**src/rtl/pipe_ctrl_pkg.sv**
```systemverilog
// Shared types and constants for the 5-stage pipeline sequencing controller.
// Latency: n/a (types only).
// Backpressure: n/a (types only).
package pipe_ctrl_pkg;

   // Sequencer states: normal issue, wrong-path squash, halt drain, parked.
   typedef enum logic [1:0] {
      RUN    = 2'd0,
      FLUSH  = 2'd1,
      DRAIN  = 2'd2,
      HALTED = 2'd3
   } pipe_state_e;

   // Per-stage register controls, MSB first in port order.
   typedef struct packed {
      logic pc_en;
      logic redirect;
      logic if_id_en;
      logic if_id_flush;
      logic id_ex_en;
      logic id_ex_bubble;
      logic ex_mem_en;
      logic mem_wb_en;
   } stage_ctrl_t;

   localparam int DEF_FLUSH_CYCLES = 1;
   localparam int DEF_DRAIN_CYCLES = 4;
   localparam int DEF_HZ_TIMEOUT   = 64;
   localparam int DEF_CNT_W        = 32;

   // Canned control words for the common cases.
   localparam stage_ctrl_t CTRL_IDLE   = stage_ctrl_t'(8'b0000_0000);
   localparam stage_ctrl_t CTRL_RUN    = stage_ctrl_t'(8'b1010_1011);
   localparam stage_ctrl_t CTRL_HZ     = stage_ctrl_t'(8'b0000_1111);
   localparam stage_ctrl_t CTRL_BRANCH = stage_ctrl_t'(8'b1111_1111);
   localparam stage_ctrl_t CTRL_FLUSH  = stage_ctrl_t'(8'b1011_1011);
   localparam stage_ctrl_t CTRL_DRAIN  = stage_ctrl_t'(8'b0011_1011);

endpackage

```
**src/rtl/sat_counter.sv**
```systemverilog
// Saturating event counter, sticks at all-ones.
// Latency: count reflects inc one clock later.
// Backpressure: none; inc is sampled every cycle.
module sat_counter #(
   parameter int CNT_W = 32
) (
   input  logic             clk,
   input  logic             rst_n,
   input  logic             inc,
   output logic [CNT_W-1:0] count
);

   // Count up on inc until all-ones, then hold.
   always_ff @(posedge clk or negedge rst_n) begin
      if (!rst_n) begin
         count <= '0;
      end else if (inc && (count != {CNT_W{1'b1}})) begin
         count <= count + CNT_W'(1);
      end
   end

endmodule

```
**src/rtl/pipe_stall_ctrl.sv**
```systemverilog
// Pipeline sequencer: stage enables/flush/bubble/redirect, halt drain, perf counters, hazard watchdog.
// Latency: stage controls combinational from state and inputs; state/counters/flags update next clock.
// Backpressure: a pending data-memory access (dmem_req && !dmem_ready) freezes every stage.
module pipe_stall_ctrl
   import pipe_ctrl_pkg::*;
#(
   parameter int FLUSH_CYCLES = DEF_FLUSH_CYCLES,
   parameter int DRAIN_CYCLES = DEF_DRAIN_CYCLES,
   parameter int HZ_TIMEOUT   = DEF_HZ_TIMEOUT,
   parameter int CNT_W        = DEF_CNT_W
) (
   input  logic             clk,
   input  logic             rst_n,
   input  logic             hz,
   input  logic             branch_taken,
   input  logic             dmem_req,
   input  logic             dmem_ready,
   input  logic             halt_req,
   output logic             pc_en,
   output logic             redirect,
   output logic             if_id_en,
   output logic             if_id_flush,
   output logic             id_ex_en,
   output logic             id_ex_bubble,
   output logic             ex_mem_en,
   output logic             mem_wb_en,
   output logic             halted,
   output logic [CNT_W-1:0] stall_cycles,
   output logic [CNT_W-1:0] flush_count,
   output logic             hz_timeout_err
);

   localparam int FW = $clog2(FLUSH_CYCLES + 1);
   localparam int DW = $clog2(DRAIN_CYCLES + 1);
   localparam int HW = $clog2(HZ_TIMEOUT + 1);

   pipe_state_e     state, state_nxt;
   logic [FW-1:0]   flush_cnt, flush_nxt;
   logic [DW-1:0]   drain_cnt, drain_nxt;
   logic [HW-1:0]   hz_run_cnt;
   stage_ctrl_t     ctl;
   logic            frozen;
   logic            stall_inc;

   assign frozen = dmem_req && !dmem_ready;

   // State and down-counter registers; reset always lands in RUN with nothing pending.
   always_ff @(posedge clk or negedge rst_n) begin
      if (!rst_n) begin
         state     <= RUN;
         flush_cnt <= '0;
         drain_cnt <= '0;
      end else begin
         state     <= state_nxt;
         flush_cnt <= flush_nxt;
         drain_cnt <= drain_nxt;
      end
   end

   // Next state and stage controls; priority is freeze, branch, hazard, halt.
   always_comb begin
      ctl       = CTRL_IDLE;
      state_nxt = state;
      flush_nxt = flush_cnt;
      drain_nxt = drain_cnt;
      stall_inc = 1'b0;
      if (frozen && (state != HALTED)) begin
         // Memory not ready: nothing moves, sequencing waits.
         stall_inc = 1'b1;
      end else begin
         case (state)
            RUN: begin
               if (branch_taken) begin
                  // ID holds a wrong-path instruction, so hz is irrelevant here.
                  ctl = CTRL_BRANCH;
                  if (FLUSH_CYCLES > 1) begin
                     state_nxt = FLUSH;
                     flush_nxt = FW'(FLUSH_CYCLES - 1);
                  end
               end else if (hz) begin
                  ctl       = CTRL_HZ;
                  stall_inc = 1'b1;
               end else begin
                  ctl = CTRL_RUN;
                  if (halt_req) begin
                     state_nxt = DRAIN;
                     drain_nxt = DW'(DRAIN_CYCLES);
                  end
               end
            end
            FLUSH: begin
               ctl = CTRL_FLUSH;
               if (branch_taken) begin
                  // Fresh redirect restarts the squash window.
                  ctl.redirect     = 1'b1;
                  ctl.id_ex_bubble = 1'b1;
                  flush_nxt        = FW'(FLUSH_CYCLES - 1);
               end else if (flush_cnt <= FW'(1)) begin
                  state_nxt = RUN;
               end else begin
                  flush_nxt = flush_cnt - FW'(1);
               end
            end
            DRAIN: begin
               if (!branch_taken && hz) begin
                  // Stalled drain cycles do not empty the pipe.
                  ctl       = CTRL_HZ;
                  stall_inc = 1'b1;
               end else begin
                  ctl = CTRL_DRAIN;
                  if (branch_taken) begin
                     ctl.redirect     = 1'b1;
                     ctl.pc_en        = 1'b1;
                     ctl.id_ex_bubble = 1'b1;
                  end
                  if (drain_cnt <= DW'(1)) begin
                     state_nxt = HALTED;
                  end else begin
                     drain_nxt = drain_cnt - DW'(1);
                  end
               end
            end
            HALTED: begin
               if (!halt_req) begin
                  state_nxt = RUN;
               end
            end
            default: begin
               state_nxt = RUN;
            end
         endcase
      end
      // Enables must be low throughout reset regardless of inputs.
      if (!rst_n) begin
         ctl = CTRL_IDLE;
      end
   end

   assign pc_en        = ctl.pc_en;
   assign redirect     = ctl.redirect;
   assign if_id_en     = ctl.if_id_en;
   assign if_id_flush  = ctl.if_id_flush;
   assign id_ex_en     = ctl.id_ex_en;
   assign id_ex_bubble = ctl.id_ex_bubble;
   assign ex_mem_en    = ctl.ex_mem_en;
   assign mem_wb_en    = ctl.mem_wb_en;
   assign halted       = (state == HALTED);

   // Watchdog: run length of consecutive hz cycles; flag latches when it reaches the limit.
   always_ff @(posedge clk or negedge rst_n) begin
      if (!rst_n) begin
         hz_run_cnt     <= '0;
         hz_timeout_err <= 1'b0;
      end else begin
         if (!hz) begin
            hz_run_cnt <= '0;
         end else if (hz_run_cnt != HW'(HZ_TIMEOUT)) begin
            hz_run_cnt <= hz_run_cnt + HW'(1);
         end
         if (hz && (hz_run_cnt == HW'(HZ_TIMEOUT - 1))) begin
            hz_timeout_err <= 1'b1;
         end
      end
   end

   sat_counter #(.CNT_W(CNT_W)) u_stall_cnt (
      .clk   (clk),
      .rst_n (rst_n),
      .inc   (stall_inc),
      .count (stall_cycles)
   );

   sat_counter #(.CNT_W(CNT_W)) u_flush_cnt (
      .clk   (clk),
      .rst_n (rst_n),
      .inc   (ctl.redirect),
      .count (flush_count)
   );

endmodule

```
**config.mk**
```make
export PLATFORM = asap7
export DESIGN_NAME = pipe_stall_ctrl
export DESIGN_NICKNAME = d
export VERILOG_FILES = /design/src/rtl/pipe_ctrl_pkg.sv /design/src/rtl/sat_counter.sv /design/src/rtl/pipe_stall_ctrl.sv
export SDC_FILE = /design/constraint.sdc
export NUM_CORES = 1
export LEC_CHECK = 0
export BUFFER_PORTS_ARGS = -buffer_cell BUFx2_ASAP7_75t_R
export CAP_MARGIN = 30
export CORE_ASPECT_RATIO = 1.5
export CORE_MARGIN = 1
export CORE_UTILIZATION = 45
export CORNER = BC
export DETAILED_ROUTE_END_ITERATION = 8
export PLACE_DENSITY_LB_ADDON = 0.12
export SETUP_SLACK_MARGIN = 15.0
export SYNTH_ARGS = -nofsm -noshare
export SYNTH_HDL_FRONTEND = slang
export SYNTH_SLANG_ARGS = --single-unit
export TNS_END_PERCENT = 5
```
**constraint.sdc**
```tcl
# times in ps, capacitances in fF
create_clock -name clk -period 330 [get_ports clk]
set_input_delay 16.5 -clock clk [delete_from_list [all_inputs] [get_ports clk]]
set_output_delay 16.5 -clock clk [all_outputs]
set_load 1 [all_outputs]
```
==> summary.txt, run 1 <==
maximum VDD drop = 3.19 mV
Final Worst Setup Slack = 66.9 ps
pin count of the biggest net entering global routing = 80
RSZ-0062 raised after global routing = false
H-tree depth = 3
first-pass GRT wire length = 1.97 mm
area of the core = 133 um^2
Post-CTS Setup Bufs = 0
commonest non-fill, non-tap cell in the layout = BUFx2
post-synthesis simple-gate area fraction = 0.266
row count = 52
Tmin final = 263 ps
arrival time worst endpoint = 297 ps
Die X = 11.6 um
root buf cell = BUFx4
DR WL M3 = 679 um
Final nets = 590
area grow syn2layout = 22.0%
highest metal used = M5
vias in the first global route = 4155
Clock transition at path regs = 19 ps
Tcrit/Tclk final = 0.797
initial DRC count = 102
Worst Clk Skew = 4.71 ps
Longest Clk Path Bufs = 2
drt pass-1 iters = 3
max_slew headroom = 0.481
share of Yosys cell area claimed by the top area cell type = 0.473
Avg Cell Area, Syn = 0.147 um^2
final hold violation count = 2
CP Capture Type = register
Max-Cap Viols = 0
Antenna Nets Post-Route = 0
Power Dens Cells = 12300 nW/um^2
fraction of layout cells with a size suffix above 1 = 0.316
final wirelength = 1.22 mm
Mapped Cells = 420
Die H = 16.3 um
largest cells by area after synthesis = DFFASRHQNx1 47%, XNOR2x2 9.3%, OR4x1 6.6%
Static Leak = 39.7 nW
initial core utilization = 0.463
Worst Max-Slew Pin Slew = 166 ps
worst hold path class = in -> async
TritonCTS buffer count = 9
xor-xnor portion of the synthesized cell area = 0.102
Final Max Tran Viols = 0
status = finished, violations left
DR vias = 4288
synthesized area = 61.8 um^2
drt drc = 0
r2r startpoint = u_flush_cnt.count[3]
CP max FO = 9
crit path launch = u_flush_cnt.count[3]
Max Fclk = 3.80 GHz
adder-cell share of the synthesized area = 0
TNS Setup = 0 ps
FILL cells = 731
violated checks = negative hold slack
die area = 189 um^2
Ports = 81
Clk Latency, worst-skew pair = 49 ps
register area share after synthesis = 0.473
Crit Path Category = reg -> reg
Setup WS pre-CTS = 74.3 ps
Routed WL per cell = 1.76 um
DP Wirelength = 947 um
final setup violation count = 0
grt ovf = 0
routed wl M4 = 92 um
compound-gate portion of the synthesized area = 0.0857
synthesized flop and latch total = 77
commonest non-fill, non-tap cells in the layout = 84 x BUFx2, 80 x INVx1, 77 x DFFASRHQNx1, 77 x TIEHIx1, 40 x OR4x1
Global Route Usage Sum = 0.0799
clk sinks = 77
Resized cells post-CTS = 0
Req. time, crit path = 364 ps
WL M2 = 403 um
synth unique cells = 38
CTS tree = done
largest family of logic cells by synthesized area = simple AND/OR/NAND/NOR gates
Hold-fix buffers, CTS = 3
vias per inst = 6.20
ant diodes = 0
GPL Wtd Cong = 0.527
biggest area consumer among synthesized cells = DFFASRHQNx1
Worst setup SP type = register
Synth Warn # = 1
hold_ws = -0.161 ps
PortBufs = 80
per-layer routing:
metal	track usage	up-vias
M1	-	1641
M2	0.152	2387
M3	0.185	207
M4	0.0246	53
M5	0.0250	0
M6	0	0
M7	0	-
worst paths after layout:
check,slack [ps],depth (start not counted),to
worst max register to register,67,6,u_flush_cnt.count[18]
worst min-delay path,-0.2,4,u_stall_cnt.count[28]
max in group asynchronous,271,4,u_flush_cnt.count[5]
min in group clk,2,3,state[0]
worst max-delay path,67,6,u_flush_cnt.count[18]
worst min register to register,38,1,hz_timeout_err
state kept, by name, summed over array words and instances, names as in the netlist:
name / count
drain_cnt: 3
hz_run_cnt: 7
hz_timeout_err: 1
state: 2
u_flush_cnt.count: 32
u_stall_cnt.count: 32
kinds of logic after synthesis:
kind of cell	after synthesis
xor+xnor	39
simple gates	167
compound gates	46
other cells	1
flops	77
buf+inv	90
layout make-up:
cell class / instances / area [um^2] / share of cell area
multi-input combinational: 252 / 28.0 / 0.371
sequential: 77 / 29.2 / 0.387
timing repair buffer: 85 / 6.27 / 0.0832
tie: 77 / 3.37 / 0.0447
clock buffer: 12 / 1.56 / 0.0207
tap: 104 / 3.03 / 0.0403
inverter: 81 / 3.60 / 0.0478
clock inverter: 4 / 0.335 / 0.00445
synthesized netlist by cell type:
library cell,n
AND3x1,14
NAND2x1,14
OA31x2,1
NAND2x2,1
BUFx3,2
NOR2x1,17
TIEHIx1,1
INVx5,1
OAI22x1,1
BUFx6f,3
OR3x1,29
AND4x1,5
BUFx2,3
OA211x2,1
XNOR2x1,2
AND3x2,1
OAI21x1,5
XNOR2x2,36
AND2x4,2
OR5x1,7
AOI22x1,2
AND4x2,1
OR2x4,2
AO21x1,10
DFFASRHQNx1,77
AO31x2,1
OR2x2,8
AND2x2,17
XOR2x2,1
NOR3x1,6
AO221x1,1
AO22x1,4
NAND3x1,3
BUFx4f,1
OA21x2,12
INVx1,80
OR4x1,40
AOI21x1,8
report_power, final:
part	internal, mW	switching [mW]	leakage (nW)
logic	0.146	0.133	29.5
registers	0.329	0.0631	8.69
clock network	0.126	0.130	1.54
through the flow:
stage	area [um^2]	hold WS, ps	instances	util	total power [mW]
after detailed placement	73.1	36.0	672	0.548	0.679
after CTS	75.3	1.20	691	0.564	0.934
final	75.3	-0.161	692	0.565	0.927
after global placement	73.1	35.5	672	0.548	0.676
after floorplan	65.1	-0.403	496	-	0.616
after global routing	75.3	0.308	692	0.565	0.960
critical path: stages, from the launching register on:
cell,delay [ps]
DFFASRHQNx1,52
OR4x1,50
OR4x1,39
NOR3x1,20
OR4x1,37
NOR3x1,22
XNOR2x2,24
Note: power is estimated with default switching activity, not from simulation.
==> run 2: changes to the inputs <==
Clock period 330 ps to 225 ps, I/O delays scaled along.
==> summary.txt, run 2 (same netlist as run 1, synthesis figures left out) <==
R2R depth = 6 (unchanged)
Die H = 16.3 um (unchanged)
Int Pwr = 934 uW (was 601 uW)
grt ovf = 0 (unchanged)
DR vias = 4663 (was 4288)
Tmin final = 220 ps (was 263 ps)
die area = 189 um^2 (unchanged)
vias per inst = 5.96 (was 6.20)
drt drc = 0 (unchanged)
Final Instance Area = 83.4 um^2 (was 75.3 um^2)
dpl cell area = 80.5 um^2 (was 73.1 um^2)
Global Route Usage Sum = 0.0848 (was 0.0799)
fin cells = 783 (was 692)
RSZ-0062 raised after global routing = true (was false)
Setup WS pre-CTS = 1.02 ps (was 74.3 ps)
Final Worst Setup Slack = 5.09 ps (was 66.9 ps)
placed cells = 755 (was 672)
Worst Clk Skew = 3.17 ps (was 4.71 ps)
Final Max Tran Viols = 0 (unchanged)
fraction of layout cells with a size suffix above 1 = 0.414 (was 0.316)
Gate power share = 0.390 (was 0.301)
CTS tree = done (unchanged)
initial core utilization = 0.463 (unchanged)
Crit Path Category = reg -> reg (unchanged)
DP Wirelength = 1.03 mm (was 947 um)
maximum VDD drop = 4.46 mV (was 3.19 mV)
Reg2Reg Setup Slack = 5 ps (was 67 ps)
Clock power frac = 0.238 (was 0.276)
crit path launch = u_stall_cnt.count[18] (was u_flush_cnt.count[3])
Ports = 81 (unchanged)
ant diodes = 0 (unchanged)
Static Leak = 51.3 nW (was 39.7 nW)
Sw Share = 0.343 (was 0.352)
Tcrit/Tclk final = 0.977 (was 0.797)
Clock transition at path regs = 18 ps (was 19 ps)
final wirelength = 1.30 mm (was 1.22 mm)
commonest non-fill, non-tap cell in the layout = BUFx3 (was BUFx2)
CP max FO = 5 (was 9)
root buf cell = BUFx4 (unchanged)
Finished Core Util = 0.625 (was 0.565)
worst-path cell chain = OR4x1 -> OR2x2 -> OR4x2 -> NAND2x1 -> OR3x1 -> XNOR2x2 (was OR4x1 -> OR4x1 -> NOR3x1 -> OR4x1 -> NOR3x1 -> XNOR2x2)
Reg-to-Reg End = u_stall_cnt.count[10] (was u_flush_cnt.count[18])
final hold violation count = 0 (was 2)
initial DRC count = 71 (was 102)
Worst setup SP type = register (unchanged)
commonest non-fill, non-tap cells in the layout = 90 x BUFx3, 86 x BUFx2, 80 x INVx1, 77 x DFFASRHQNx1, 77 x TIEHIx1 (was 84 x BUFx2, 80 x INVx1, 77 x DFFASRHQNx1, 77 x TIEHIx1, 40 x OR4x1)
Power Dens Cells = 17000 nW/um^2 (was 12300 nW/um^2)
pin count of the biggest net entering global routing = 80 (unchanged)
row count = 52 (unchanged)
slowest CP cell = DFFASRHQNx1 (unchanged)
CP Capture Type = register (unchanged)
Max Fclk = 4.55 GHz (was 3.80 GHz)
arrival time worst endpoint = 254 ps (was 297 ps)
area of the core = 133 um^2 (unchanged)
Worst Max-Slew Pin Slew = 148 ps (was 166 ps)
Die X = 11.6 um (unchanged)
Clk Latency, worst-skew pair = 47 ps (was 49 ps)
FILL cells = 772 (was 731)
CP peak stage delay = 46 ps (was 52 ps)
GPL Wtd Cong = 0.536 (was 0.527)
worst hold path class = in -> async (unchanged)
max_slew headroom = 0.536 (was 0.481)
Req. time, crit path = 259 ps (was 364 ps)
first-pass GRT wire length = 2.09 mm (was 1.97 mm)
Longest Clk Path Bufs = 2 (unchanged)
r2r startpoint = u_stall_cnt.count[18] (was u_flush_cnt.count[3])
H-tree depth = 3 (unchanged)
Seq pwr share = 0.372 (was 0.422)
Final nets = 682 (was 590)
status = finished clean (was finished, violations left)
TritonCTS buffer count = 9 (unchanged)
PortBufs = 80 (unchanged)
Antenna Nets Post-Route = 0 (unchanged)
clk sinks = 77 (unchanged)
final setup violation count = 0 (unchanged)
hold_ws = 0.769 ps (was -0.161 ps)
Routed WL per cell = 1.66 um (was 1.76 um)
vias in the first global route = 4595 (was 4155)
Switch Pwr = 488 uW (was 326 uW)
area grow syn2layout = 35.0% (was 22.0%)
drt pass-1 iters = 4 (was 3)
Max-Cap Viols = 0 (unchanged)
largest registers = u_flush_cnt.count (32), u_stall_cnt.count (32), hz_run_cnt (7) (unchanged)
run 2: area by class of cell:
class / instances / area (um^2) / share of cell area
clock buffer: 12 / 1.40 / 0.0168
sequential: 77 / 29.2 / 0.350
inverter: 81 / 3.60 / 0.0432
multi-input combinational: 252 / 28.2 / 0.338
timing repair buffer: 177 / 14.4 / 0.172
tie: 77 / 3.37 / 0.0404
tap: 104 / 3.03 / 0.0364
clock inverter: 3 / 0.233 / 0.00280
run 2: timing repair:
action / in CTS / in global routing
setup endpoints to repair: 47 / 55
hold buffers: 5 / 0
resized for setup: 2 / 2
gates cloned: 0 / 0
endpoints found under the hold margin: 82 / 0
pin swaps: 10 / 13
setup buffers: 4 / 4
run 2: metal layers:
metal / share of wire / routed length (um) / global-route usage / vias to the layer above
M1: - / - / - / 1824
M2: 0.33 / 436 / 0.162 / 2589
M3: 0.56 / 730 / 0.198 / 198
M4: 0.071 / 92 / 0.0239 / 52
M5: 0.033 / 43 / 0.0256 / 0
M6: 0 / 0 / 0 / 0
M7: 0 / 0 / 0 / -
run 2: how the worst max path moves through the flow:
stage	to	slack (ps)	depth (start not counted)
2_1_floorplan	u_flush_cnt.count[22]	-8	7
3_3_place_gp	u_stall_cnt.count[29]	3	6
3_5_place_dp	u_stall_cnt.count[29]	1	6
4_1_cts	u_stall_cnt.count[29]	4	6
6_report	u_stall_cnt.count[10]	5	6
5_1_grt	u_stall_cnt.count[4]	0.7	7
run 2: stage by stage:
| step | setup TNS, ps | power (mW) |
|---|---|---|
| global route | 0 | 1.47 |
| floorplan | -112 | 0.905 |
| detailed placement | 0 | 1.09 |
| finish | 0 | 1.42 |
| global placement | 0 | 1.09 |
| CTS | 0 | 1.43 |
run 2: power by group through the flow:
stage	clock network [mW]	registers (mW)	logic, mW
3_5_place_dp	0	0.540	0.552
6_report	0.338	0.528	0.555
5_1_grt	0.354	0.532	0.580
3_3_place_gp	0	0.539	0.549
4_1_cts	0.342	0.529	0.556
2_1_floorplan	0	0.553	0.352
run 2: critical path: cells and delay by family, from the launching register on:
kind | cells | cell delay, ps
and+or+nand+nor | 5 | 136
xor gates and xnor gates | 1 | 22
DFF | 1 | 46
==> run 3: changes to the inputs <==
Settings changed: PLACE_DENSITY from default to 0.7, PLACE_DENSITY_LB_ADDON 0.12 to default.
==> summary.txt, run 3 (same netlist as run 1, synthesis figures left out) <==
status = finished clean (unchanged)
die area = 189 um^2 (unchanged)
r2r startpoint = u_flush_cnt.count[24] (was u_stall_cnt.count[18])
Die X = 11.6 um (unchanged)
Finished Core Util = 0.621 (was 0.625)
largest registers = u_flush_cnt.count (32), u_stall_cnt.count (32), hz_run_cnt (7) (unchanged)
Max-Cap Viols = 0 (unchanged)
Ports = 81 (unchanged)
Global Route Usage Sum = 0.0866 (was 0.0848)
DR vias = 4705 (was 4663)
Reg-to-Reg End = u_flush_cnt.count[13] (was u_stall_cnt.count[10])
Worst Clk Skew = 4.18 ps (was 3.17 ps)
Hold Path Stages = 4
RSZ-0062 raised after global routing = true (unchanged)
Tcrit/Tclk final = 0.996 (was 0.977)
worst hold path class = in -> reg (was in -> async)
DP Wirelength = 1.05 mm (was 1.03 mm)
initial DRC count = 74 (was 71)
maximum VDD drop = 4.84 mV (was 4.46 mV)
Clock transition at path regs = 20 ps (was 18 ps)
Final Max Tran Viols = 0 (unchanged)
Worst setup SP type = register (unchanged)
TNS Setup = 0 ps (unchanged)
Req. time, crit path = 258 ps (was 259 ps)
Power Dens Cells = 17000 nW/um^2 (about the same)
H-tree depth = 3 (unchanged)
Routed WL per cell = 1.72 um (was 1.66 um)
arrival time worst endpoint = 257 ps (was 254 ps)
TritonCTS buffer count = 9 (unchanged)
R2R depth = 7 (was 6)
GPL Wtd Cong = 0.567 (was 0.536)
Max Fclk = 4.46 GHz (was 4.55 GHz)
Static Leak = 50.3 nW (was 51.3 nW)
final wirelength = 1.33 mm (was 1.30 mm)
drt pass-1 iters = 5 (was 4)
area of the core = 133 um^2 (unchanged)
hold_ws = 3.00 ps (was 0.769 ps)
drt drc = 0 (unchanged)
M4 usage = 0.0241 (was 0.0239)
M3 Usage GRT = 0.204 (was 0.198)
FILL cells = 780 (was 772)
vias in the first global route = 4590 (was 4595)
fraction of layout cells with a size suffix above 1 = 0.413 (was 0.414)
Antenna Nets Post-Route = 0 (unchanged)
crit path launch = u_flush_cnt.count[24] (was u_stall_cnt.count[18])
root buf cell = BUFx4 (unchanged)
final setup violation count = 0 (unchanged)
CP max FO = 6 (was 5)
Buf/Inv on CP = 1 (was 0)
Worst Max-Slew Pin Slew = 124 ps (was 148 ps)
GR Util M2 = 0.160 (was 0.162)
vias per inst = 6.07 (was 5.96)
ant diodes = 0 (unchanged)
Tmin final = 224 ps (was 220 ps)
slowest CP cell = DFFASRHQNx1 (unchanged)
CP Capture Point = u_flush_cnt.count[13] (was u_stall_cnt.count[10])
pin count of the biggest net entering global routing = 80 (unchanged)
commonest non-fill, non-tap cells in the layout = 85 x BUFx2, 80 x INVx1, 80 x BUFx3, 77 x DFFASRHQNx1, 77 x TIEHIx1 (was 90 x BUFx3, 86 x BUFx2, 80 x INVx1, 77 x DFFASRHQNx1, 77 x TIEHIx1)
max_slew headroom = 0.611 (was 0.536)
Reg2Reg Setup Slack = 0.9 ps (was 5 ps)
Clk Latency, worst-skew pair = 48 ps (was 47 ps)
Final nets = 673 (was 682)
Crit Path Category = reg -> reg (unchanged)
Die H = 16.3 um (unchanged)
CP peak stage delay = 46 ps (about the same)
Longest Clk Path Bufs = 2 (unchanged)
initial core utilization = 0.463 (unchanged)
first-pass GRT wire length = 2.12 mm (was 2.09 mm)
PortBufs = 80 (unchanged)
final hold violation count = 0 (unchanged)
CTS tree = done (unchanged)
row count = 52 (unchanged)
global routing's busiest layer = M3 (unchanged)
CP Capture Type = register (unchanged)
Critical Path Stages = 7 (was 6)
CP top delay family = simple AND/OR/NAND/NOR gates (unchanged)
grt ovf = 0 (unchanged)
clk sinks = 77 (unchanged)
worst-path cell chain = OR4x1 -> OR5x1 -> NOR3x1 -> BUFx3 -> OR2x2 -> OR3x1 -> XNOR2x2 (was OR4x1 -> OR2x2 -> OR4x2 -> NAND2x1 -> OR3x1 -> XNOR2x2)
area grow syn2layout = 34.1% (was 35.0%)
commonest non-fill, non-tap cell in the layout = BUFx2 (was BUFx3)
-- run 3: cell count changes in the layout (fill, tap and decap cells not counted), sizes merged --
cell,before,now
OR2,10,11
INV,84,86
BUF,189,178
-- run 3: what timing repair did --
item / CTS / global route
setup buffers: 3 / 5
hold buffers: 4 / 1
endpoints found under the setup margin: 48 / 56
pin swaps: 7 / 59
resized for setup: 4 / 7
cloned: 0 / 1
endpoints found under the hold margin: 82 / 16
-- run 3: cell type report --
cell class | instances | area [um^2] | area share
flip-flops and latches | 77 | 29.2 | 0.352
multi-input cells | 253 | 28.5 | 0.344
repair buffers | 167 | 13.6 | 0.164
inverters | 81 | 3.60 | 0.0435
tie cells | 77 | 3.37 | 0.0407
well taps | 104 | 3.03 | 0.0366
clock buffers | 11 | 1.17 | 0.0141
clock inverters | 5 | 0.423 | 0.00510
-- run 3: power by group --
group	internal [mW]	leakage [nW]	switching, mW	total, mW
Combinational	0.286	40.4	0.262	0.548
Sequential	0.481	8.69	0.0459	0.527
Clock	0.135	1.19	0.195	0.330
-- run 3: how the worst min path moves through the flow --
stage	start	slack, ps	end
5_1_grt	halt_req	2	state[1]
3_3_place_gp	hz	31	hz_run_cnt[2]
6_report	halt_req	3	state[1]
2_1_floorplan	rst_n	-6	drain_cnt[0]
4_1_cts	rst_n	0.4	hz_run_cnt[4]
3_5_place_dp	hz	32	hz_run_cnt[2]
-- run 3: through the flow --
| stage | worst slack (ps) | cells | area [um^2] | power (mW) |
|---|---|---|---|---|
| after global placement | 5.25 | 745 | 79.7 | 1.07 |
| after floorplan | -8.35 | 496 | 65.2 | 0.905 |
| after CTS | 4.38 | 768 | 82.0 | 1.40 |
| after global routing | -1.99 | 775 | 82.8 | 1.45 |
| final | 0.934 | 775 | 82.8 | 1.41 |
| after detailed placement | 1.44 | 745 | 79.7 | 1.08 |
-- run 3: metal layers --
layer	share of wire	routed length [um]
M2	0.31	417
M3	0.57	756
M4	0.082	109
M5	0.036	48
M6	0	0
M7	0	0
-- run 3: worst register-to-register path, stage delays in order (launching register included) --
cell and delay, ps:
DFFASRHQNx1 46, OR4x1 33, OR5x1 41, NOR3x1 13
BUFx3 19, OR2x2 21, OR3x1 15, XNOR2x2 21
